`src/rtl/msx_bus_pkg.sv`:
```
// Shared MSX bus definitions: mapper port base, segment reset values and wait FSM states.
// Imported by the mapper and by the reusable wait-state generator.
package msx_bus_pkg;

  localparam logic [7:0] IO_MAPPER_BASE = 8'hFC;

  // Power-on mapping puts segment 3 in page 0 down to segment 0 in page 3
  localparam logic [7:0] SEG_RST_P0 = 8'h03;
  localparam logic [7:0] SEG_RST_P1 = 8'h02;
  localparam logic [7:0] SEG_RST_P2 = 8'h01;
  localparam logic [7:0] SEG_RST_P3 = 8'h00;

  typedef enum logic [1:0] {
    WS_IDLE = 2'b00,
    WS_WAIT = 2'b01,
    WS_HOLD = 2'b10
  } wait_state_e;

  // Forces every bit at or above 'bits' to 1 so unimplemented segment bits read high
  function automatic logic [7:0] pad_readback(input logic [7:0] seg, input int unsigned bits);
    logic [7:0] mask;
    mask = 8'hFF << bits;
    return (seg & ~mask) | mask;
  endfunction

endpackage

```
`src/rtl/msx_wait_gen.sv`:
```
// Z80 M1 wait-state generator: inserts WAIT_CYCLES wait clocks once per opcode fetch.
// Reusable for any wait path that keys off an MREQ falling edge during M1.
module msx_wait_gen
  import msx_bus_pkg::*;
#(
  parameter int WAIT_CYCLES = 1
) (
  input  logic i_clk,
  input  logic i_rst_n,
  input  logic i_mreq_n,
  input  logic i_m1_n,
  input  logic i_rfsh_n,
  output logic o_wait_n
);

  localparam bit         WAIT_EN  = (WAIT_CYCLES != 0);
  localparam logic [2:0] CNT_LOAD = WAIT_EN ? 3'(WAIT_CYCLES - 1) : 3'd0;

  wait_state_e r_state;
  wait_state_e w_state_next;
  logic [2:0]  r_cnt;
  logic [2:0]  w_cnt_next;
  logic        r_mreq_q;
  logic        r_wait_n;
  logic        w_fetch_start;

  assign w_fetch_start = WAIT_EN & r_mreq_q & ~i_mreq_n & ~i_m1_n & i_rfsh_n;

  always_comb begin
    w_state_next = r_state;
    w_cnt_next   = r_cnt;
    case (r_state)
      WS_IDLE: begin
        if (w_fetch_start) begin
          w_state_next = WS_WAIT;
          w_cnt_next   = CNT_LOAD;
        end else begin
          w_state_next = WS_IDLE;
        end
      end
      WS_WAIT: begin
        // An aborted fetch releases WAIT straight away rather than finishing the burst
        if (i_mreq_n) begin
          w_state_next = WS_IDLE;
        end else if (r_cnt == 3'd0) begin
          w_state_next = WS_HOLD;
        end else begin
          w_cnt_next = r_cnt - 3'd1;
        end
      end
      WS_HOLD: begin
        if (i_mreq_n) begin
          w_state_next = WS_IDLE;
        end else begin
          w_state_next = WS_HOLD;
        end
      end
      default: begin
        w_state_next = WS_IDLE;
        w_cnt_next   = 3'd0;
      end
    endcase
  end

  always_ff @(posedge i_clk or negedge i_rst_n) begin
    if (!i_rst_n) begin
      r_state  <= WS_IDLE;
      r_cnt    <= 3'd0;
      r_mreq_q <= 1'b1;
      r_wait_n <= 1'b1;
    end else begin
      r_state  <= w_state_next;
      r_cnt    <= w_cnt_next;
      r_mreq_q <= i_mreq_n;
      r_wait_n <= (w_state_next != WS_WAIT);
    end
  end

  assign o_wait_n = r_wait_n;

endmodule

```
`src/rtl/msx_mapper_gen2.sv`:
```
// MSX memory mapper with four page segment registers on ports FCh-FFh, MSX-style
// readback padding and an M1 wait-state generator for slow ROM/flash.
module msx_mapper_gen2
  import msx_bus_pkg::*;
#(
  parameter int         BANK_BITS   = 5,
  parameter logic [7:0] IO_BASE     = IO_MAPPER_BASE,
  parameter int         WAIT_CYCLES = 1
) (
  input  logic                 CLK,
  input  logic                 RSTb,
  input  logic [1:0]           addrH,
  input  logic [7:0]           addrL,
  input  logic [7:0]           data_in,
  input  logic                 IORQb,
  input  logic                 MREQb,
  input  logic                 RDb,
  input  logic                 WRb,
  input  logic                 M1b,
  input  logic                 RFSHb,
  output logic [BANK_BITS-1:0] RAMA,
  output logic [7:0]           DOUT,
  output logic                 DOE,
  output logic                 WAITb
);

  logic [BANK_BITS-1:0] r_seg [4];
  logic                 r_wr_q;
  logic                 w_sel;
  logic                 w_wr;
  logic                 w_commit;
  logic [BANK_BITS-1:0] w_rd_seg;

  // M1 low with IORQ marks interrupt acknowledge, which must never hit the mapper
  assign w_sel    = ~IORQb & M1b & (addrL[7:2] == IO_BASE[7:2]);
  assign w_wr     = w_sel & ~WRb & RFSHb;
  assign w_commit = w_wr & ~r_wr_q;

  always_ff @(posedge CLK or negedge RSTb) begin
    if (!RSTb) begin
      r_wr_q   <= 1'b0;
      r_seg[0] <= SEG_RST_P0[BANK_BITS-1:0];
      r_seg[1] <= SEG_RST_P1[BANK_BITS-1:0];
      r_seg[2] <= SEG_RST_P2[BANK_BITS-1:0];
      r_seg[3] <= SEG_RST_P3[BANK_BITS-1:0];
    end else begin
      r_wr_q <= w_wr;
      if (w_commit) begin
        r_seg[addrL[1:0]] <= data_in[BANK_BITS-1:0];
      end
    end
  end

  always_comb begin
    w_rd_seg = r_seg[addrL[1:0]];
    RAMA     = r_seg[addrH];
    DOE      = w_sel & ~RDb;
    DOUT     = pad_readback(8'(w_rd_seg), BANK_BITS);
  end

  generate
    if (BANK_BITS < 8) begin : g_unused_data
      logic w_unused_data;
      assign w_unused_data = ^data_in[7:BANK_BITS];
    end
  endgenerate

  msx_wait_gen #(
    .WAIT_CYCLES(WAIT_CYCLES)
  ) u_wait_gen (
    .i_clk   (CLK),
    .i_rst_n (RSTb),
    .i_mreq_n(MREQb),
    .i_m1_n  (M1b),
    .i_rfsh_n(RFSHb),
    .o_wait_n(WAITb)
  );

endmodule
```
`config.mk`:
```
export PLATFORM = ihp-sg13g2
export DESIGN_NAME = msx_mapper_gen2
export DESIGN_NICKNAME = d
export VERILOG_FILES = /design/src/rtl/msx_bus_pkg.sv /design/src/rtl/msx_wait_gen.sv /design/src/rtl/msx_mapper_gen2.sv
export SDC_FILE = /design/constraint.sdc
export NUM_CORES = 1
export LEC_CHECK = 0
export ABC_CLOCK_PERIOD_IN_PS = 3700
export BUFFER_PORTS_ARGS = -buffer_cell sg13g2_buf_2
export CAP_MARGIN = 20
export CORE_MARGIN = 20
export CORE_UTILIZATION = 45
export CTS_BUF_LIST = sg13g2_buf_4
export CTS_CLUSTER_SIZE = 7
export DETAILED_ROUTE_END_ITERATION = 8
export PLACE_DENSITY_LB_ADDON = 0.05
export RECOVER_POWER = 100
export SETUP_SLACK_MARGIN = 0.5
export SYNTH_ARGS = -nofsm -noshare
export SYNTH_HDL_FRONTEND = slang
export SYNTH_HIERARCHICAL = 1
export SYNTH_SLANG_ARGS = --single-unit
```
`constraint.sdc`:
```
create_clock -name CLK -period 3.7 [get_ports CLK]
set_clock_uncertainty 0.2 [all_clocks]
set_input_delay 0.74 -clock CLK [delete_from_list [all_inputs] [get_ports CLK]]
set_output_delay 0.74 -clock CLK [all_outputs]
set_load 0.005 [all_outputs]
```
# == After elaboration in Yosys (flattened, before gate mapping) ==
# Index checks and enable logic that the tools add are counted.
# word_totals
regBits,28
latch_bits,0
mem_bits_rw,0
rom_bits,0
input_bits,26
out_inout_bits,15
wordCells,60
memories,0
# op_classes
addsub,1
n_mul,0
div_mod_pow,0
magnitude_cmp,3
eq_ne,7
shift,0
n_mux,18
bitwise_logic,18
reduce_logical,4
# op_table
cell,n
5-bit 2-to-1 mux,5
5-bit binary-select mux with 2-bit select,2
20-bit bitwise mux,1
5-bit demux with 2-bit select,1
1-bit bitwise AND,9
3-bit 2-to-1 mux,3
3-bit one-hot mux with 3 select lines,1
1-bit NOT,7
"6-bit == test, second input constant",1
"3-bit >= comparator, second input constant",2
2-bit 2-to-1 mux,3
2-bit NOT with 3-bit output,2
2-bit one-hot mux with 3 select lines,1
"2-bit by 1-bit inequality test with 1-bit output, second input constant",2
"2-bit inequality test, second input constant",2
4-bit AND reduction,1
3-bit zero test,1
"3-bit by 1-bit less-than comparator with 1-bit output, second input constant",1
"3-bit by 1-bit subtractor with 3-bit output, second input constant",1
"2-bit by 1-bit == test with 1-bit output, second input constant",1
"2-bit == test, second input constant",1
2-bit zero test,1
1-bit logical AND,1
1-bit 2-to-1 mux,1

# == Logic depth before layout (Yosys ltp) ==
# Gate-level depths: netlist of the first run.
# depth
word_depth,7
mapped_depth,6
depth_no_buf,4

# == By module ==
# The synthesis of the first run kept the hierarchy.
# by_module_without_submodules
mod,instances,cells_per_inst,area_per_inst_um2,seq_area_each_um2
msx_mapper_gen2,1,85,2090.2,1028.8
msx_wait_gen,1,32,598.8,342.9

# == Worst setup path before layout of the first run ==
# OpenSTA, ideal clock, no wires.
# synth_timing
kind,in2out
from,in addrH[0]
to,out RAMA[0]
t_arrival_ps,1165
t_required_ps,2760
slack_ps,1595
path_stages,2
n_path_buf,1
cell_sequence,buf_1 mux4_1
# synth_via
elab_chain_len,4
# synth_rtl
element,line,source
"start, declared",msx_mapper_gen2.sv:12,"input logic [1:0] addrH,"
2-bit NOT with 3-bit output (implied by the code),msx_mapper_gen2.sv:56,RAMA = r_seg[addrH];
5-bit binary-select mux with 2-bit select,msx_mapper_gen2.sv:56,
5-bit 2-to-1 mux (implied by the code) (2 in a row),msx_mapper_gen2.sv:56,
"end, declared",msx_mapper_gen2.sv:21,"output logic [BANK_BITS-1:0] RAMA,"
# No other way between the ends. The select of a mux whose other input is x is not followed.

# == Worst setup path in the final report of the first run ==
# layout_timing
from,in IORQb
to,out DOE
# layout_via
elab_chain_len,4
# layout_rtl
element,line,source
"start, declared",msx_mapper_gen2.sv:15,"input logic IORQb,"
1-bit NOT,msx_mapper_gen2.sv:35,assign w_sel = ~IORQb & M1b & (addrL[7:2] == IO_BASE[7:2]);
1-bit bitwise AND (2 in a row),msx_mapper_gen2.sv:35,
1-bit bitwise AND,msx_mapper_gen2.sv:57,DOE = w_sel & ~RDb;
"end, declared",msx_mapper_gen2.sv:23,"output logic DOE,"
# No other way between the ends.

==> results of run 1 <==
-- cell usage after synthesis (3+ instances only) --
master / n
buf_1: 7
buf_4: 3
dfrbpq_1: 28
inv_1: 11
mux2_1: 20
mux4_1: 10
nand2b_1: 4
nand3b_1: 3
nor2_1: 5
nor3_1: 4
nor4_2: 3
-- per-layer routing --
metal	up-vias	track usage [%]	part of all wire (%)
Metal1	517	-	-
Metal2	454	12.3	52
Metal3	11	7.91	47
Metal4	0	0	1.1
Metal5	-	0	0
-- cells in the final DEF (no fill, tap or decap), drive strengths merged, types with 3 or more instances in the layout --
cell,instances
mux2,21
mux4,10
nor4,5
inv,12
dfrbpq,28
nand3b,3
nor2,5
nor3,4
buf,42
nand2b,5
tiehi,3
-- worst max-delay path, cell delays in order --
cell     delay, ns
buf_2         0.06
inv_1         0.03
nand4_1       0.26
nor3_1        0.16
buf_1         0.12
-- worst min path at each step --
stage | start | endpoint | slack [ns]
2_1_floorplan | u_wait_gen/r_cnt[2] | u_wait_gen/r_cnt[2] | 0.06
3_3_place_gp | u_wait_gen/r_cnt[2] | u_wait_gen/r_cnt[2] | 0.08
3_5_place_dp | u_wait_gen/r_cnt[2] | u_wait_gen/r_cnt[2] | 0.08
4_1_cts | u_wait_gen/r_cnt[2] | u_wait_gen/r_cnt[2] | 0.1
5_1_grt | u_wait_gen/r_cnt[2] | u_wait_gen/r_cnt[2] | 0.11
6_report | u_wait_gen/r_cnt[2] | u_wait_gen/r_cnt[2] | 0.1
-- power breakdown --
group	internal, mW	switching [mW]
sequential	0.419	0.00526
clock	0.0499	0.0574
combinational	0.0256	0.0207
-- state kept, by name, summed over array words and instances (netlist names) --
name / cells
r_seg: 20
u_wait_gen/r_mreq_q: 1
u_wait_gen/o_wait_n: 1
r_wr_q: 1
u_wait_gen/r_state: 2
u_wait_gen/r_cnt: 3
-- logic make-up (layout without fill, tap and decap cells) --
| family | count (synthesis) | count (layout) | share of synthesized area (%) |
|---|---|---|---|
| multiplexers | 31 | 31 | 28.4 |
| AND/OR/NAND/NOR | 29 | 29 | 11.7 |
| flip-flops | 28 | 28 | 51.0 |
| buffers and inverters | 22 | 54 | 6.14 |
| AO/OA/AOI/OAI | 6 | 6 | 2.50 |
| other | 1 | 3 | 0.270 |
-- final cells by class --
type	instances	share of cell area [%]
clock buffers	5	2.46
inverters	12	2.40
multi-input cells	66	37.7
flip-flops and latches	28	46.5
tie cells	3	0.738
repair buffers	37	10.3
==> metrics.md, run 1 <==
| Metric | Value |
|---|---|
| Status | complete, no violations |
| Horiz. Die Dim | roughly 120 µm |
| Cts repair resizes | 0 |
| Worst setup path endpoint | DOE |
| Nets@finish | ~180 |
| Yosys reg bits | 28 |
| Hold crit path type | reg -> reg |
| Hold buffer count at cts | 0 |
| Synth-to-Final Area Change | 9.78% |
| Non-Filler Instances | between 150 and 200 |
| Clk buf depth | 2 |
| Final hold vios | 0 |
| Worst-path clk slew | around 0.050 ns |
| Yosys warns | 4 |
| Post-route cell area | 2950 µm² |
| Initial DRC count | 29 |
| Final setup viols | 0 |
| CP required | ~2.8 ns |
| Total power | 578 µW |
| CTS root buffer | buf_4 |
| Gr usage total | ~4.9% |
| Pin count of the biggest net entering global routing | 9 |
| Area leader, netlist | dfrbpq_1 |
| Pre-CTS setup slack | between 1 and 1.5 ns |
| Reg2reg path depth | 3 |
| Fillers | about 310 |
| Die Y | 117 µm |
| Register area share after synthesis | approximately half |
| Initial Utilization | around 49% |
| Final worst setup slack | between 1 and 1.5 ns |
| Hold path cells | 2 |
| Worst Path Arrival | approximately 1.4 ns |
| Max-fanout violation count | 0 |
| Vias in the first global route | approximately 1100 |
| Remaining global-route overflow | 0 |
| CTS tree | done |
| Fmax | around 0.43 GHz |
| # DRC | 0 |
| Wire per inst | between 30 and 40 µm |
| Final wirelength | about 4600 µm |
| Tap Cells | 0 |
| Reg-to-reg endpoint | r_seg[14] |
| Kind of critical path | in -> out |
| TNS Setup | 0 ns |
| Average size of a mapped cell | between 20 and 25 µm² |
| Worst R2R Setup Slack | 2.20 ns |
| Via count | 982 |
| First-pass DRT Iterations | 4 |
| # rows | 19 |
| RSZ-0062 raised after global routing | no |
| Max-slew headroom | ~69% |
| Final Hold Slack | about 0.098 ns |
| Actual slew at the worst max-slew pin | between 0.7 and 0.8 ns |
| CP Launch Type | primary input |
| Area share of the largest cell type after synthesis | 51.0% |
| First-pass GRT wire length | 7370 µm |
| Wl on Metal2 | between 2000 and 2500 µm |
| Maxcap violations | 0 |
| Ys flop type | dfrbpq_1 |
| Placed Cells | 146 |
| Synthesized instance count | 117 |
| PortBufs | 34 |
| Post-synthesis cell area | 2690 µm² |
| Post-CTS Setup Bufs | 0 |
| Final HPWL DP | 3610 µm |
| Pwr dens | between 150 and 200 nW/µm² |
| Metal4 routed WL | approximately 50 µm |
| Share of cells above drive strength 1 | between 15 and 20% |
| Core box area | 5520 µm² |
| Antenna cell count | 0 |
| Worst-Skew Late Latency | 0.19 ns |
| Clk sinks | 28 |
| Lkg Pwr | ~170 nW |
| Worst Setup End Kind | output pin |
| Yosys cell types | 25 |
| Routed vias/inst | 6.50 |
| # H-tree levels | 2 |
| Fin util | between 50% and 60% |
| Critical path startpoint | IORQb |
| Seq. cell area | between 1000 and 1500 µm² |
| Origin of the critical flop-to-flop path | r_wr_q |
| Dpl cell area | 2940 µm² |
| Final Slew Violations | 0 |
| Final worst path period share | 62.5% |
| DRT antenna net count | 0 |
| Min cycle time layout | roughly 2.3 ns |
| Placer Congestion | 0.537 |
| IO Pins | between 40 and 50 |
| Die ar. | roughly 14000 µm² |
| VDD IR max | about 1600 µV |
| CTS Buf Count | 5 |
| Worst-path fanout max | 6 |
| Area of the multi-input gates | around 1100 µm² |
| Metal3 wire len | roughly 2100 µm |
| Initial antenna violation count | 0 |
| Synth top area cells | dfrbpq_1 51%, mux4_1 14%, mux2_1 13% |
(Power assumes the default switching activity.)
==> run 2, diff against run 1 <==
--- a/config.mk
+++ b/config.mk
@@ -5,7 +5,8 @@
 export SDC_FILE = /design/constraint.sdc
 export NUM_CORES = 1
 export LEC_CHECK = 0
-export ABC_CLOCK_PERIOD_IN_PS = 3700
+export ABC_AREA = 1
+export ABC_CLOCK_PERIOD_IN_PS = 2400
 export BUFFER_PORTS_ARGS = -buffer_cell sg13g2_buf_2
 export CAP_MARGIN = 20
 export CORE_MARGIN = 20
==> constraint.sdc (replaced) <==
create_clock -name CLK -period 2.4 [get_ports CLK]
set_clock_uncertainty 0.2 [all_clocks]
set_input_delay 0.48 -clock CLK [delete_from_list [all_inputs] [get_ports CLK]]
set_output_delay 0.48 -clock CLK [all_outputs]
set_load 0.005 [all_outputs]
==> metrics.md, run 2 <==
| Metric | Value |
|---|---|
| IO Pins | 41 (unchanged) |
| Instance count on the critical path | 6 (was 5) |
| Post-synth top cells | 67 x nand2_1, 30 x nand3_1, 28 x dfrbpq_1 (was 28 x dfrbpq_1, 20 x mux2_1, 11 x inv_1) |
| Final worst path period share | 81.2% |
| Yosys warns | 4 (unchanged) |
| Pre-CTS setup slack | 0.475 ns (was 1.33 ns) |
| XOR/XNOR Fraction of Synth Area | 0.986% (was 0%) |
| CP delay by family, top | buffers and inverters (was simple AND/OR/NAND/NOR gates) |
| Reg-to-reg endpoint | r_seg[2] (was r_seg[14]) |
| Area leader, netlist | dfrbpq_1 (unchanged) |
| Clock Power Share | 19.3% (was 18.6%) |
| Largest Register | r_seg (unchanged) |
| Cell Chain, Critical Path | buf_2, nor2b_1, buf_1, a22oi_1, nand2_1, buf_2 (was buf_2, inv_1, nand4_1, nor3_1, buf_1) |
| CP max-delay cell | nor2b_1 (was nand4_1) |
| Clk buf depth | 2 (unchanged) |
| Kind of critical path | in -> out (unchanged) |
| Initial DRC count | 58 (was 29) |
| Largest family of logic cells by synthesized area | simple AND/OR/NAND/NOR gates (was multiplexers) |
| Max-fanout violation count | 0 (unchanged) |
| Post-route cell area | 3310 µm² (was 2950 µm²) |
| Clk sinks | 28 (unchanged) |
| Antenna cell count | 0 (unchanged) |
| Worst Setup End Kind | output pin (unchanged) |
| Fillers | 389 (was 313) |
| Worst-path fanout max | 7 (was 6) |
| Placed Cells | 254 (was 146) |
| Routed vias/inst | 5.81 (was 6.50) |
| DRT antenna net count | 0 (unchanged) |
| Total power | 901 µW (was 578 µW) |
| CTS Buf Count | 5 (unchanged) |
| Area share of the largest cell type after synthesis | 46.6% (was 51.0%) |
| CP max stage delay | 0.30 ns (was 0.26 ns) |
| Fmax | between 0.5 and 0.6 GHz |
| Status | complete, no violations (unchanged) |
| # DRC | 0 (unchanged) |
| Average size of a mapped cell | 13.7 µm² (was 23.0 µm²) |
| Maxcap violations | 0 (unchanged) |
| # H-tree levels | 2 (unchanged) |
| Horiz. Die Dim | 121 µm (was 117 µm) |
| Metal3 wire len | 2780 µm (was 2150 µm) |
| Post-synthesis simple-gate area fraction | 37.0% (was 11.7%) |
| Wl on Metal2 | 3300 µm (was 2410 µm) |
| Worst Path Arrival | 1.27 ns (was 1.37 ns) |
| # rows | 20 (was 19) |
| Most common cell after layout, fill and taps aside | nand2_1 (was dfrbpq_1) |
| Final setup viols | 0 (unchanged) |
| CTS root buffer | buf_4 (unchanged) |
| Yosys cell types | 22 (was 25) |
| Fin util | 54.3% (was 53.5%) |
| Placer Congestion | 0.503 (was 0.537) |
| Synth top area cells | dfrbpq_1 47%, nand2_1 17%, nand3_1 9.2% (was dfrbpq_1 51%, mux4_1 14%, mux2_1 13%) |
| Wire per inst | 23.8 µm (was 30.5 µm) |
| Critical path startpoint | addrL[1] (was IORQb) |
| CTS tree | done (unchanged) |
| VDD IR max | 1770 µV (was 1620 µV) |
| Post-synthesis cell area | 2940 µm² (was 2690 µm²) |
| Buffers & Inverters on Critical Path | 3 (unchanged) |
| Compound-Gate Fraction of Synth Area | 8.80% (was 2.50%) |
| Sequential power share | 71.8% (was 73.4%) |
| Yosys reg bits | 28 (unchanged) |
| PortBufs | 34 (unchanged) |
| Final Hold Slack | 0.0956 ns (was 0.0978 ns) |
| Die Y | 121 µm (was 117 µm) |
| Core box area | 6100 µm² (was 5520 µm²) |
| Final worst setup slack | 0.450 ns (was 1.39 ns) |
| Comb power frac | 8.9% (was 8.0%) |
| Initial Utilization | 48.3% (was 48.8%) |
| Worst-Skew Late Latency | 0.20 ns (was 0.19 ns) |
| Tap Cells | 0 (unchanged) |
| Worst-path clk slew | 0.05 ns (about the same) |
| Net switching power | 151 µW (was 83.4 µW) |
| Gr usage total | 6.17% (was 4.92%) |
| Metal4 routed WL | 91 µm (was 50 µm) |
| Actual slew at the worst max-slew pin | 0.320 ns (was 0.768 ns) |
| Pwr dens | 272 nW/µm² (was 196 nW/µm²) |
| Largest regs | r_seg (20), u_wait_gen/r_cnt (3), u_wait_gen/r_state (2) (unchanged) |
| Hold crit path type | reg -> reg (unchanged) |
| Final HPWL DP | 4940 µm (was 3610 µm) |
| Via count | 1505 (was 982) |
| Reg2reg path depth | 6 (was 3) |
| Sw Share | 16.8% (was 14.4%) |
| Initial antenna violation count | 0 (unchanged) |
| First-pass GRT wire length | 9940 µm (was 7370 µm) |
| Ys flop type | dfrbpq_1 (unchanged) |
| Remaining global-route overflow | 0 (unchanged) |
| Nets@finish | 287 (was 179) |
| Dpl cell area | 3290 µm² (was 2940 µm²) |
| Non-Filler Instances | 259 (was 151) |
| Synthesized instance count | 215 (was 117) |
| Max-slew headroom | 87.2% (was 69.4%) |
| Int Power | 750 µW (was 494 µW) |
| Final Slew Violations | 0 (unchanged) |
| CP most frequent cell | buf_2 |
| Die ar. | 14600 µm² (was 13800 µm²) |
| First-pass DRT Iterations | 4 (unchanged) |
| Register area share after synthesis | 46.6% (was 51.0%) |
| CP required | 1.72 ns (was 2.76 ns) |
| Lkg Pwr | 180 nW (was 172 nW) |
| Vias in the first global route | 1567 (was 1051) |
| Most frequent cells in the layout | 70 x nand2_1, 30 x nand3_1, 28 x dfrbpq_1 (was 28 x dfrbpq_1, 20 x mux2_1, 19 x buf_2) |
| Final hold vios | 0 (unchanged) |
| Synth-to-Final Area Change | 12.5% (was 9.78%) |
| CP Launch Type | primary input (unchanged) |
| Pin count of the biggest net entering global routing | 9 (unchanged) |
| Origin of the critical flop-to-flop path | r_wr_q (unchanged) |
| Max reg flops | 20 (unchanged) |
| TNS Setup | 0 ns (unchanged) |
| Share of cells above drive strength 1 | 17.0% (was 17.9%) |
| Worst setup path endpoint | DOUT[1] (was DOE) |
| Min cycle time layout | 1.95 ns |
| RSZ-0062 raised after global routing | no (unchanged) |
| Worst R2R Setup Slack | 1.05 ns (was 2.20 ns) |
| Most common cell in the netlist | nand2_1 (was dfrbpq_1) |
| Mux cell area share after synthesis | 0% (was 28.4%) |
| Final wirelength | 6170 µm (was 4610 µm) |
run 2: cell type report:
cell class,count,area [µm²],share of cell area (%)
Sequential cell,28,1370,41.4
Inverter,18,112,3.40
Tie cell,3,21.8,0.657
Multi-Input combinational cell,158,1350,40.8
Timing Repair Buffer,47,383,11.6
Clock buffer,5,72.6,2.19
run 2: routing by layer:
metal   vias to the layer above  part of all wire [%]  GRT usage [%]
Metal1                      800                     -              -
Metal2                      680                    53           15.6
Metal3                       25                    45           9.76
Metal4                        0                   1.5              0
Metal5                        -                     0              0
run 2: what timing repair did:
item	4_1_cts	5_1_grt
gates cloned	0	0
resized for setup	1	3
hold buffers	0	0
setup buffers	0	0
setup endpoints to repair	2	3
run 2: power by group through the flow:
| stage | clock [mW] | combinational (mW) | sequential (mW) |
|---|---|---|---|
| floorplan | 0 | 0.0432 | 0.655 |
| global route | 0.196 | 0.0907 | 0.647 |
| CTS | 0.180 | 0.0844 | 0.647 |
| detailed placement | 0 | 0.0837 | 0.657 |
| global placement | 0 | 0.0807 | 0.656 |
| finish | 0.174 | 0.0802 | 0.647 |
run 2: worst reg2reg max path, stage delays in order, from the launching register on:
cell and delay [ns]:
dfrbpq_1 0.18, inv_1 0.08, nor2b_1 0.26, buf_1 0.18, buf_1 0.18, nand3_1 0.12, nand2_1 0.06
run 2: worst min path at each step:
stage | slack (ns) | startpoint | depth (start not counted) | end
2_1_floorplan | 0.07 | r_seg[11] | 2 | r_seg[11]
3_3_place_gp | 0.08 | r_seg[16] | 2 | r_seg[16]
3_5_place_dp | 0.09 | r_seg[16] | 2 | r_seg[16]
4_1_cts | 0.10 | r_seg[16] | 2 | r_seg[16]
5_1_grt | 0.11 | r_seg[16] | 2 | r_seg[16]
6_report | 0.1 | r_seg[16] | 2 | r_seg[16]
run 2: logic make-up after synthesis:
group / Yosys count
AOI/OAI and AO/OA: 25
xor gates and xnor gates: 2
buffers and inverters: 28
DFF: 28
other: 1
and+or+nand+nor: 131
==> run 3, diff against run 2 <==
--- a/config.mk
+++ b/config.mk
@@ -6,7 +6,7 @@
 export NUM_CORES = 1
 export LEC_CHECK = 0
 export ABC_AREA = 1
-export ABC_CLOCK_PERIOD_IN_PS = 2400
+export ABC_CLOCK_PERIOD_IN_PS = 2000
 export BUFFER_PORTS_ARGS = -buffer_cell sg13g2_buf_2
 export CAP_MARGIN = 20
 export CORE_MARGIN = 20
==> constraint.sdc (replaced) <==
create_clock -name CLK -period 2 [get_ports CLK]
set_clock_uncertainty 0.2 [all_clocks]
set_input_delay 0.4 -clock CLK [delete_from_list [all_inputs] [get_ports CLK]]
set_output_delay 0.4 -clock CLK [all_outputs]
set_load 0.005 [all_outputs]
==> metrics.md, run 3 (synthesized netlist as in run 2, its figures left out) <==
| Metric | Value |
|---|---|
| Status | complete, no violations (unchanged) |
| Maxcap violations | 0 (unchanged) |
| Wl on Metal2 | 3230 µm (was 3300 µm) |
| Hold_sp | r_seg[11] (was r_seg[16]) |
| VDD IR max | 4100 µV (was 1770 µV) |
| Int Power | 915 µW (was 750 µW) |
| Wire per inst | 22.4 µm (was 23.8 µm) |
| Clk buf depth | 2 (unchanged) |
| Final Hold Slack | 0.0959 ns (was 0.0956 ns) |
| Worst-path fanout max | 7 (unchanged) |
| Tap Cells | 0 (unchanged) |
| Hold crit path type | reg -> reg (unchanged) |
| Die ar. | 14600 µm² (unchanged) |
| Most common cell after layout, fill and taps aside | nand2_1 (unchanged) |
| Gr usage total | 6.09% (was 6.17%) |
| Metal3 wire len | 2710 µm (was 2780 µm) |
| Net switching power | 182 µW (was 151 µW) |
| Sw Share | 16.6% (was 16.8%) |
| Clk sinks | 28 (unchanged) |
| CTS Buf Count | 5 (unchanged) |
| Pin count of the biggest net entering global routing | 9 (unchanged) |
| Critical path startpoint | addrL[1] (unchanged) |
| # H-tree levels | 2 (unchanged) |
| Clock Power Share | 18.8% (was 19.3%) |
| CTS root buffer | buf_4 (unchanged) |
| Worst Path Arrival | 1.07 ns (was 1.27 ns) |
| Initial antenna violation count | 0 (unchanged) |
| PortBufs | 34 (unchanged) |
| Lkg Pwr | 175 nW (was 180 nW) |
| Worst-Skew Late Latency | 0.19 ns (was 0.20 ns) |
| Kind of critical path | in -> out (unchanged) |
| First-pass DRT Iterations | 4 (unchanged) |
| # DRC | 0 (unchanged) |
| Fillers | 359 (was 389) |
| Final HPWL DP | 4690 µm (was 4940 µm) |
| Metal4 routed WL | 112 µm (was 91 µm) |
| TNS Setup | 0 ns (unchanged) |
| Max-slew headroom | 87.2% (about the same) |
| Initial DRC count | 59 (was 58) |
| Comb power frac | 10.4% (was 8.9%) |
| Share of cells above drive strength 1 | 20.7% (was 17.0%) |
| Core box area | 6100 µm² (unchanged) |
| Most frequent cells in the layout | 67 x nand2_1, 31 x buf_1, 30 x nand3_1 (was 70 x nand2_1, 30 x nand3_1, 28 x dfrbpq_1) |
| Via count | 1526 (was 1505) |
| Final wirelength | 6050 µm (was 6170 µm) |
| Synth-to-Final Area Change | 20.1% (was 12.5%) |
| IO Pins | 41 (unchanged) |
| First-pass GRT wire length | 9730 µm (was 9940 µm) |
| Fin util | 58.0% (was 54.3%) |
| CTS tree | done (unchanged) |
| Antenna cell count | 0 (unchanged) |
| CP required | 1.40 ns (was 1.72 ns) |
| Routed vias/inst | 5.65 (was 5.81) |
| Max-fanout violation count | 0 (unchanged) |
| Sequential power share | 70.8% (was 71.8%) |
| Worst Setup End Kind | output pin (unchanged) |
| # rows | 20 (unchanged) |
| Nets@finish | 298 (was 287) |
| Final worst path period share | around 84% |
| Horiz. Die Dim | 121 µm (unchanged) |
| Pwr dens | 310 nW/µm² (was 272 nW/µm²) |
| RSZ-0062 raised after global routing | yes (was no) |
| Final hold vios | 0 (unchanged) |
| Actual slew at the worst max-slew pin | 0.321 ns (was 0.320 ns) |
| Max reg flops | 20 (unchanged) |
| Highest metal used | Metal4 (unchanged) |
| Largest Register | r_seg (unchanged) |
| Die Y | 121 µm (unchanged) |
| Remaining global-route overflow | 0 (unchanged) |
| Origin of the critical flop-to-flop path | r_wr_q (unchanged) |
| Final Slew Violations | 0 (unchanged) |
| Largest regs | r_seg (20), u_wait_gen/r_cnt (3), u_wait_gen/r_state (2) (unchanged) |
| CP Launch Type | primary input (unchanged) |
| Final setup viols | 0 (unchanged) |
| Min cycle time layout | ~1.7 ns |
| Placer Congestion | 0.503 (about the same) |
| Initial Utilization | 48.3% (unchanged) |
| Vias in the first global route | 1582 (was 1567) |
| Worst-path clk slew | 0.04 ns (was 0.05 ns) |
| DRT antenna net count | 0 (unchanged) |
| Fmax | roughly 0.6 GHz |
[run 3: cell types whose count changed in the layout (fill, tap and decap cells not counted), sizes merged]
cell  delta
buf     +11
[run 3: layer usage]
| metal | GRT usage [%] | vias up |
|---|---|---|
| Metal4 | 0 | 0 |
| Metal5 | 0 | - |
| Metal3 | 10.1 | 25 |
| Metal1 | - | 825 |
| Metal2 | 14.8 | 676 |
[run 3: worst max-delay path, cell delays in order]
cell and delay [ns]:
buf_1 0.10, nor2_1 0.13, buf_1 0.19, a22oi_1 0.11, nand2_1 0.06, buf_2 0.08
[run 3: timing repair]
action                                  in CTS  in global routing
gates cloned                                 0                  0
endpoints found under the setup margin       9                 25
hold buffers                                 0                  0
setup buffers                                8                  1
resized for setup                           23                  6
pin swaps                                    4                  5
[run 3: worst paths after layout]
check / slack, ns / endpoint / cells past startpoint
setup / recovery: 0.33 / DOUT[1] / 6
hold / removal: 0.1 / r_seg[11] / 2
setup reg to reg: 0.85 / r_seg[12] / 5
hold reg to reg: 0.1 / r_seg[11] / 2
max in group asynchronous: 0.97 / u_wait_gen/r_mreq_q / 2
min in group asynchronous: 0.33 / r_seg[2] / 1
[run 3: per-stage QoR]
stage	setup slack (ns)	cell area, µm²	power, mW	std cells
after detailed placement	0.326	3300	0.888	256
after global placement	0.339	3300	0.885	256
final	0.328	3540	1.10	270
after floorplan	0.611	2960	0.838	217
after global routing	0.249	3540	1.13	270
after CTS	0.475	3570	1.11	269
[run 3: power groups by stage]
stage	combinational, mW	clock, mW	sequential (mW)
after global placement	0.0975	0	0.787
after detailed placement	0.100	0	0.788
after global routing	0.128	0.230	0.777
after floorplan	0.0518	0	0.787
after CTS	0.118	0.211	0.777
final	0.114	0.206	0.777
[run 3: layout make-up]
type / instances / area (µm²) / share of cell area, %
tie cells: 3 / 21.8 / 0.615
clock buffers: 5 / 72.6 / 2.05
inverters: 18 / 120 / 3.38
repair buffers: 58 / 579 / 16.4
multi-input cells: 158 / 1370 / 38.8
flip-flops and latches: 28 / 1370 / 38.8
